===== src/rtl/vga_timing_pkg.sv =====
// Shared VGA scan types, standard timing sets and the sync-window decode helper.
package vga_timing_pkg;

  typedef enum logic [1:0] {
    IDLE  = 2'd0,
    SCAN  = 2'd1,
    DRAIN = 2'd2
  } scan_state_t;

  // 640x480 @ 60 Hz, 25.175 MHz nominal pixel clock (25 MHz in practice)
  localparam int VGA_H_ACTIVE = 640;
  localparam int VGA_H_FP     = 16;
  localparam int VGA_H_SYNC   = 96;
  localparam int VGA_H_BP     = 48;
  localparam int VGA_V_ACTIVE = 480;
  localparam int VGA_V_FP     = 10;
  localparam int VGA_V_SYNC   = 2;
  localparam int VGA_V_BP     = 33;

  // 1920x1080 @ 60 Hz, 148.5 MHz pixel clock
  localparam int HD_H_ACTIVE  = 1920;
  localparam int HD_H_FP      = 88;
  localparam int HD_H_SYNC    = 44;
  localparam int HD_H_BP      = 148;
  localparam int HD_V_ACTIVE  = 1080;
  localparam int HD_V_FP      = 4;
  localparam int HD_V_SYNC    = 5;
  localparam int HD_V_BP      = 36;

  // True when first <= v < first+len. Written as a difference so the upper
  // bound never has to be represented (it may equal the line/frame total).
  function automatic logic in_window(input int unsigned v,
                                     input int unsigned first,
                                     input int unsigned len);
    return (len != 0) && (v >= first) && ((v - first) < len);
  endfunction

endpackage


===== src/rtl/raster_counter.sv =====
// Column/line counter for a raster scan; both counters advance only on i_en.
module raster_counter #(
  parameter  int H_TOTAL = 800,
  parameter  int V_TOTAL = 525,
  localparam int XW      = $clog2(H_TOTAL),
  localparam int YW      = $clog2(V_TOTAL)
) (
  input  logic          clock,
  input  logic          reset_n,
  input  logic          i_en,
  output logic [XW-1:0] o_x,
  output logic [YW-1:0] o_y,
  output logic          o_x_last,
  output logic          o_y_last
);

  localparam logic [XW-1:0] X_LAST = XW'(H_TOTAL - 1);
  localparam logic [YW-1:0] Y_LAST = YW'(V_TOTAL - 1);

  logic [XW-1:0] r_x;
  logic [YW-1:0] r_y;
  logic          w_x_last;
  logic          w_y_last;

  assign w_x_last = (r_x == X_LAST);
  assign w_y_last = (r_y == Y_LAST);

  // Step x every enabled cycle; y only moves when x wraps, and the whole raster wraps together.
  always_ff @(posedge clock) begin
    if (!reset_n) begin
      r_x <= '0;
      r_y <= '0;
    end else if (i_en) begin
      if (w_x_last) begin
        r_x <= '0;
        r_y <= w_y_last ? '0 : r_y + 1'b1;
      end else begin
        r_x <= r_x + 1'b1;
      end
    end
  end

  assign o_x      = r_x;
  assign o_y      = r_y;
  assign o_x_last = w_x_last;
  assign o_y_last = w_y_last;

endmodule


===== src/rtl/vga_scan_ctrl.sv =====
// VGA scan controller: run/drain/idle sequencing, pixel prescaler and timing decode.
// A stop request always lets the current frame complete before going idle.
module vga_scan_ctrl
  import vga_timing_pkg::*;
#(
  parameter  int H_ACTIVE       = VGA_H_ACTIVE,
  parameter  int H_FP           = VGA_H_FP,
  parameter  int H_SYNC         = VGA_H_SYNC,
  parameter  int H_BP           = VGA_H_BP,
  parameter  int V_ACTIVE       = VGA_V_ACTIVE,
  parameter  int V_FP           = VGA_V_FP,
  parameter  int V_SYNC         = VGA_V_SYNC,
  parameter  int V_BP           = VGA_V_BP,
  parameter  int CLKS_PER_PIXEL = 4,
  parameter  bit SYNC_POL       = 1'b0,
  localparam int H_TOTAL        = H_ACTIVE + H_FP + H_SYNC + H_BP,
  localparam int V_TOTAL        = V_ACTIVE + V_FP + V_SYNC + V_BP,
  localparam int XW             = $clog2(H_TOTAL),
  localparam int YW             = $clog2(V_TOTAL)
) (
  input  logic          clock,
  input  logic          reset_n,
  input  logic          run,
  output logic          pix_en,
  output logic [XW-1:0] x,
  output logic [YW-1:0] y,
  output logic          hsync,
  output logic          vsync,
  output logic          active,
  output logic          line_start,
  output logic          frame_start,
  output logic          busy
);

  // Prescaler needs at least one bit even when every clock is a pixel.
  localparam int            PW         = (CLKS_PER_PIXEL > 1) ? $clog2(CLKS_PER_PIXEL) : 1;
  localparam logic [PW-1:0] PRESC_LAST = PW'(CLKS_PER_PIXEL - 1);

  if (H_TOTAL < 2 || V_TOTAL < 2 || CLKS_PER_PIXEL < 1) begin : g_bad_params
    $error("vga_scan_ctrl: H_TOTAL and V_TOTAL must be >= 2, CLKS_PER_PIXEL >= 1");
  end

  scan_state_t   r_state;
  logic [PW-1:0] r_presc;
  logic          w_busy;
  logic          w_pix_en;
  logic [XW-1:0] w_x;
  logic [YW-1:0] w_y;
  logic          w_x_last;
  logic          w_y_last;
  logic          w_frame_end;
  logic          w_hs_win;
  logic          w_vs_win;
  logic          w_line_start;

  assign w_busy      = (r_state != IDLE);
  assign w_pix_en    = w_busy && (r_presc == PRESC_LAST);
  assign w_frame_end = w_pix_en && w_x_last && w_y_last;

  // Divide the system clock down to the pixel rate; parked at 0 while idle so a
  // fresh start always gives pixel (0,0) a full pixel period.
  always_ff @(posedge clock) begin
    if (!reset_n) begin
      r_presc <= '0;
    end else if (!w_busy || r_presc == PRESC_LAST) begin
      r_presc <= '0;
    end else begin
      r_presc <= r_presc + 1'b1;
    end
  end

  // Run/stop sequencing: a stop only takes effect at the end of the frame, and
  // re-asserting run while draining simply resumes without disturbing the raster.
  always_ff @(posedge clock) begin
    if (!reset_n) begin
      r_state <= IDLE;
    end else begin
      unique case (r_state)
        IDLE:    if (run) r_state <= SCAN;
        SCAN:    if (!run) r_state <= DRAIN;
        DRAIN: begin
          if (run)              r_state <= SCAN;
          else if (w_frame_end) r_state <= IDLE;
        end
        default: r_state <= IDLE;
      endcase
    end
  end

  raster_counter #(
    .H_TOTAL (H_TOTAL),
    .V_TOTAL (V_TOTAL)
  ) u_raster (
    .clock    (clock),
    .reset_n  (reset_n),
    .i_en     (w_pix_en),
    .o_x      (w_x),
    .o_y      (w_y),
    .o_x_last (w_x_last),
    .o_y_last (w_y_last)
  );

  assign w_hs_win     = in_window(32'(w_x), H_ACTIVE + H_FP, H_SYNC);
  assign w_vs_win     = in_window(32'(w_y), V_ACTIVE + V_FP, V_SYNC);
  assign w_line_start = w_pix_en && (w_x == '0);

  assign pix_en      = w_pix_en;
  assign x           = w_x;
  assign y           = w_y;
  assign hsync       = w_hs_win ? SYNC_POL : !SYNC_POL;
  assign vsync       = w_vs_win ? SYNC_POL : !SYNC_POL;
  assign active      = w_busy && (32'(w_x) < H_ACTIVE) && (32'(w_y) < V_ACTIVE);
  assign line_start  = w_line_start;
  assign frame_start = w_line_start && (w_y == '0);
  assign busy        = w_busy;

endmodule


===== config.mk =====
export PLATFORM = asap7
export DESIGN_NAME = vga_scan_ctrl
export DESIGN_NICKNAME = d
export VERILOG_FILES = /design/src/rtl/vga_timing_pkg.sv /design/src/rtl/raster_counter.sv /design/src/rtl/vga_scan_ctrl.sv
export SDC_FILE = /design/constraint.sdc
export NUM_CORES = 1
export LEC_CHECK = 0
export BUFFER_PORTS_ARGS = -buffer_cell BUFx3_ASAP7_75t_R
export CORE_MARGIN = 3
export CORE_UTILIZATION = 30
export CORNER = BC
export CTS_BUF_LIST = BUFx4_ASAP7_75t_R
export CTS_CLUSTER_SIZE = 25
export DETAILED_ROUTE_END_ITERATION = 10
export MAX_ROUTING_LAYER = M5
export PLACE_DENSITY_LB_ADDON = 0.1
export SLEW_MARGIN = 20
export SYNTH_ARGS = -nofsm -noshare
export SYNTH_HDL_FRONTEND = slang
export SYNTH_HIERARCHICAL = 1
export SYNTH_MINIMUM_KEEP_SIZE = 0
export SYNTH_SLANG_ARGS = --single-unit

===== constraint.sdc =====
# times in ps, capacitances in fF
create_clock -name clock -period 255 [get_ports clock]
set_input_delay 51 -clock clock [delete_from_list [all_inputs] [get_ports clock]]
set_output_delay 51 -clock clock [all_outputs]
set_load 2 [all_outputs]

# ---- Word level (Yosys, flattened, before mapping)
# Cells that the tools add are included.
dict set report totals {
  regBits 24
  elab_cells 51
  inputBits 3
}
dict set report op_classes {
  reduce_logical 18
  n_lt_le_gt_ge 6
  mux 9
  bitwise_logic 1
  eq_ne 8
  add_sub_neg 5
}
# cell n
set op_table {}
lappend op_table {{less-than comparator 32 x 2 -> 1 bit (second input constant)} 1}
lappend op_table {{less-than comparator 32 x 7 -> 1 bit (second input constant)} 1}
lappend op_table {{adder 10 x 1 -> 10 bit (second input constant)} 2}
lappend op_table {{== test 10 bit (second input constant)} 2}
lappend op_table {{zero test 10 bit} 2}
lappend op_table {{two-way mux 10 bit} 2}
lappend op_table {{subtractor 10 x 10 -> 11 bit (second input constant)} 1}
lappend op_table {{subtractor 10 x 9 -> 11 bit (second input constant)} 1}
lappend op_table {{>= comparator 10 bit (second input constant)} 1}
lappend op_table {{>= comparator 10 x 9 -> 1 bit (second input constant)} 1}
lappend op_table {{less-than comparator 10 bit (second input constant)} 1}
lappend op_table {{less-than comparator 10 x 9 -> 1 bit (second input constant)} 1}
lappend op_table {{logical AND 1 bit} 9}
lappend op_table {{two-way mux 2 bit} 4}
lappend op_table {{one-hot mux 2 bit (3 select lines)} 1}
lappend op_table {{== test 2 bit (second input constant)} 2}
lappend op_table {{!= test 2 bit (second input constant)} 2}
lappend op_table {{!= test 3 bit (second input constant)} 1}
lappend op_table {{AND reduction 3 bit} 1}
lappend op_table {{adder 2 x 1 -> 2 bit (second input constant)} 1}
lappend op_table {{== test 2 x 1 -> 1 bit (second input constant)} 1}
lappend op_table {{zero test 2 bit} 1}
lappend op_table {{two-way mux 1 bit} 2}
lappend op_table {{AND reduction 2 bit} 1}
lappend op_table {{5 further kinds} 5}

# ---- Depth between registers and ports, before layout
dict set report logic_depth {
  word_depth 7
  depth_mapped 6
  depth_no_buf 6
}

# ---- Hierarchy
# The synthesis kept the hierarchy.
# mod area_per_inst_um2 cells_per_inst seq_area_each_um2 instances
set by_module_without_submodules {}
lappend by_module_without_submodules {raster_counter 16.811 129 5.832 1}
lappend by_module_without_submodules {vga_scan_ctrl 4.418 35 1.166 1}

# ---- Worst setup path after synthesis
# Ideal clock, no wire load.
dict set report synth_path {
  kind {register to register}
  start {register r_state[1]}
  end {register u_raster.r_y[7], in the netlist u_raster/o_y[7]}
  path_slack_ps 39.7
  stages_incl_launch_ff 6
  arrival_ps 201.4
  synth_period_minus_slack_ps 215.3
  path_cell_list {DFFHQNx1 -> AOI211x1 -> INVx1 -> OR5x1 -> OR5x1 -> AOI211x1}
}
dict set report synth_between {
  elab_chain_cells 3
}
# item line
set synth_rtl {}
lappend synth_rtl {{from (decl)} vga_scan_ctrl.sv:43} ;# scan_state_t r_state;
lappend synth_rtl {{from (signal assigned)} vga_scan_ctrl.sv:76} ;# r_state <= IDLE;
lappend synth_rtl {{from (signal assigned)} vga_scan_ctrl.sv:79} ;# IDLE: if (run) r_state <= SCAN;
lappend synth_rtl {{from (signal assigned)} vga_scan_ctrl.sv:80} ;# SCAN: if (!run) r_state <= DRAIN;
lappend synth_rtl {{nonzero test 2 bit} vga_scan_ctrl.sv:56} ;# assign w_busy = (r_state != IDLE);
lappend synth_rtl {{logical AND 1 bit} vga_scan_ctrl.sv:57} ;# assign w_pix_en = w_busy && (r_presc == PRESC_LAST);
lappend synth_rtl {{named net pix_en} vga_scan_ctrl.sv:24} ;# output logic pix_en,
lappend synth_rtl {{AND reduction 2 bit (no source line)} -}
lappend synth_rtl {{to (signal assigned)} raster_counter.sv:36} ;# r_y <= w_y_last ? '0 : r_y + 1'b1;
lappend synth_rtl {{to (decl)} raster_counter.sv:21} ;# logic [YW-1:0] r_y;
# The timed path passes the listed nets, and every way through them passes these cells.
# A chain may end at the register's enable or synchronous reset.

# ---- Final worst setup path
dict set report layout_path {
  start {register u_raster.r_y[6], in the netlist u_raster/o_y[6]}
  end {output frame_start}
}
dict set report layout_between {
  elab_chain_cells 2
}
# item line
set layout_rtl {}
lappend layout_rtl {{zero test 10 bit} vga_scan_ctrl.sv:114} ;# assign frame_start = w_line_start && (w_y == '0);
lappend layout_rtl {{logical AND 1 bit} vga_scan_ctrl.sv:114}
lappend layout_rtl {{to (decl)} vga_scan_ctrl.sv:31} ;# output logic frame_start,
# Every way passes these cells.

==> results.tsv <==
stage	metric	value	unit
global_routing	global route total overflow	0	
global_routing	largest net degree at the start of global routing	20	
setup_path	Critical Path RT	204	ps
clocking	CTS max path bufs	2	
route	Starting DRT DRC Count	50	
clocking	worst skew pair latency	41	ps
setup_path	FF-to-FF path depth	5	
timing	final setup vio count	0	
setup_path	Worst R2R End	u_raster/o_y[7]	
clocking	Worst-path clk slew	21	ps
yosys	Syn Area/Cell	0.129	sq um
setup_path	Arr. time, crit path	197	ps
clocking	Hold-fix buffers, CTS	0	
pwr	Power per Cell Area	9000	nW/um^2
global_routing	total track usage	0.0424	
timing	Max Clock Freq	4030	MHz
floorplanning	IO Pins	30	
setup_path	kind of critical path	flip-flop to output pin	
setup_path	R2R Path Start	r_state[1]	
setup_path	Worst Setup End Kind	output pin	
placement	gp weighted congestion	0.578	
global_routing	vias in the first global route	1580	
worst_hold_path	worst hold endpoint	r_state[0]	
cells_and_area	area grow syn2layout	22.5	%
pwr	total power	234	uW
route	wire per inst	2.20	microns
yosys	post-synth top area share	0.330	
yosys	Mapped Nets	167	
cells_and_area	Diodes inserted	0	
route	number of nets still failing antenna checks after routing	0	
yosys	post-synth top area cell	DFFHQNx1	
cells_and_area	nets	201	
yosys	post-synthesis cell type count	29	
floorplanning	Die X	14.4	microns
timing	Period minus WS final	248	ps
clocking	CTS tree	built	
floorplanning	die height	14.4	microns
worst_hold_path	hold depth	2	
timing	max_slew headroom	0.813	
setup_path	startpoint types	flip-flop	
floorplanning	Starting Density	0.313	
placement	post-DP HPWL	457	microns
job	Max Cap Viol	0	
yosys	dominant cells by area after synthesis	DFFHQNx1 (33%), AO31x2 (8.8%), AND3x1 (6.2%), OR4x1 (4.8%), AND5x1 (4.4%)	
route	vias per std cell	6.46	
clocking	CTS sink count	24	
worst_hold_path	HP Start	run	
route	drt pass-1 iters	4	
setup_path	CP max FO	6	
timing	Final Skew	2.63	ps
timing	fin crit share	0.973	
yosys	async set-reset flop share out of synthesis	0	
clocking	# H-tree levels	1	
route	Post-route DRC	0	
timing	RSZ-0062 raised after global routing	false	
placement	Port Buffer Count	29	
worst_hold_path	HP Class	input pin to flip-flop	
status	status	finished clean	
pwr	Lkg Pwr	17.2	nW
timing	final hold vios	0	
route	WL final	565	microns
timing	max-slew violations	0	
cells_and_area	share of post-route cells with drive strength above 1	0.411	
floorplanning	# rows	30	
yosys	FF+latch count, synth	24	
yosys	Syn. warnings	33	
setup_path	R2R Setup Slk	43	ps
yosys	top_reg_cell synth	DFFHQNx1	
clocking	CTS root buf	BUFx4	
timing	worst-margin pin slew	59.9	ps
route	via count	1659	
global_routing	first-pass GRT wire length	879	microns
floorplanning	CORE AREA	67.8	sq um
yosys	mapped cell area	21.2	sq um
floorplanning	die area	208	sq um
yosys	Synth Instances	164	
yosys	post-synthesis sequential area ratio	0.330	
timing	Final TNS setup	0	ps
clocking	TritonCTS Buffers	3	
pwr	VDD IR max	2.14	mV
[per-stage QoR]
stage	hold WS (ps)	area (sq um)	std cells	worst slack (ps)	util
floorplan	42.2	21.2	164	39.7	-
global placement	44.7	25.4	251	46.9	0.374
detailed placement	45.1	25.4	251	46.1	0.374
CTS	30.4	25.7	255	0.416	0.380
global route	30.1	26.0	257	0.539	0.383
finish	31.1	26.0	257	6.90	0.383
[placed cells by master, fill, tap and decap left out, drive strengths merged, types with 7 or more instances in the layout]
cell    Yosys  layout
BUF         3      35
INV        24      25
DFFHQN     24      24
AND3       15      15
OR4        14      14
AND5        8       8
AND2        8       8
AO31        8       8
NAND2       7       7
OR3         7       7
[layer usage]
| metal | up-vias | track usage | wire length (microns) |
|---|---|---|---|
| M6 | 0 | - | 0 |
| M5 | 0 | 0.00972 | 20 |
| M4 | 18 | 0.0175 | 50 |
| M1 | 677 | - | - |
| M2 | 888 | 0.0707 | 232 |
| M7 | - | - | 0 |
| M3 | 76 | 0.0610 | 260 |
[critical path, cell delays in order, from the launching register on]
cell and delay [ps]:
DFFHQNx1 55, INVx1 18, OR4x1 30, NOR3x1 12
AND4x2 26, BUFx3 14
[synth_stat cells, types with 3 or more instances]
cell,n
AND2x2,8
AND3x1,15
AND4x1,4
AND5x1,8
AO21x1,5
AO31x2,8
AOI21x1,4
DFFHQNx1,24
INVx1,20
INVx2,4
NAND2x1,7
NOR2x1,6
NOR3x1,4
OA21x2,4
OR2x2,3
OR3x1,5
OR4x1,10
OR4x2,4
OR5x1,6
[where the power goes]
group	internal, mW	switching [mW]	total, mW	leakage [nW]
logic	0.00560	0.00585	0.0115	12.9
clock network	0.0307	0.0485	0.0792	0.277
registers	0.142	0.00150	0.143	4.09
[how the worst max path moves through the flow]
stage / start / to / slack [ps] / cells past startpoint
finish: u_raster/o_y[6] / frame_start / 7 / 5
global placement: u_raster/o_x[0] / frame_start / 47 / 5
detailed placement: r_state[1] / u_raster/o_y[6] / 46 / 5
global route: u_raster/o_y[5] / frame_start / 0.5 / 5
CTS: u_raster/o_x[0] / frame_start / 0.4 / 5
floorplan: r_state[1] / u_raster/o_y[7] / 40 / 5
[registers in the layout (all words and copies together), names as in the netlist]
register and flops:
r_state 2, u_raster/o_y 10, r_presc 2, u_raster/o_x 10
[kinds of logic (layout without fill, tap and decap cells)]
kind of cell	Yosys count	after routing	synth area share
flip-flops	24	24	0.330
XOR/XNOR	3	3	0.0227
buffers and inverters	27	60	0.0632
AND/OR/NAND/NOR	83	83	0.396
AO/OA/AOI/OAI	27	27	0.189
[layout make-up]
class,count,area (sq um)
multi-input combinational,113,12.9
timing repair buffer,32,2.80
inverter,24,1.14
sequential,24,7.04
clock inverter,1,0.0729
fill,347,41.8
clock buffer,3,0.306
tap,60,1.75
[repair_timing]
action	CTS	global route
endpoints found under the setup margin	0	2
setup buffers	0	2
resized for setup	0	5
No activity file was read; power rests on OpenSTA's default activity.
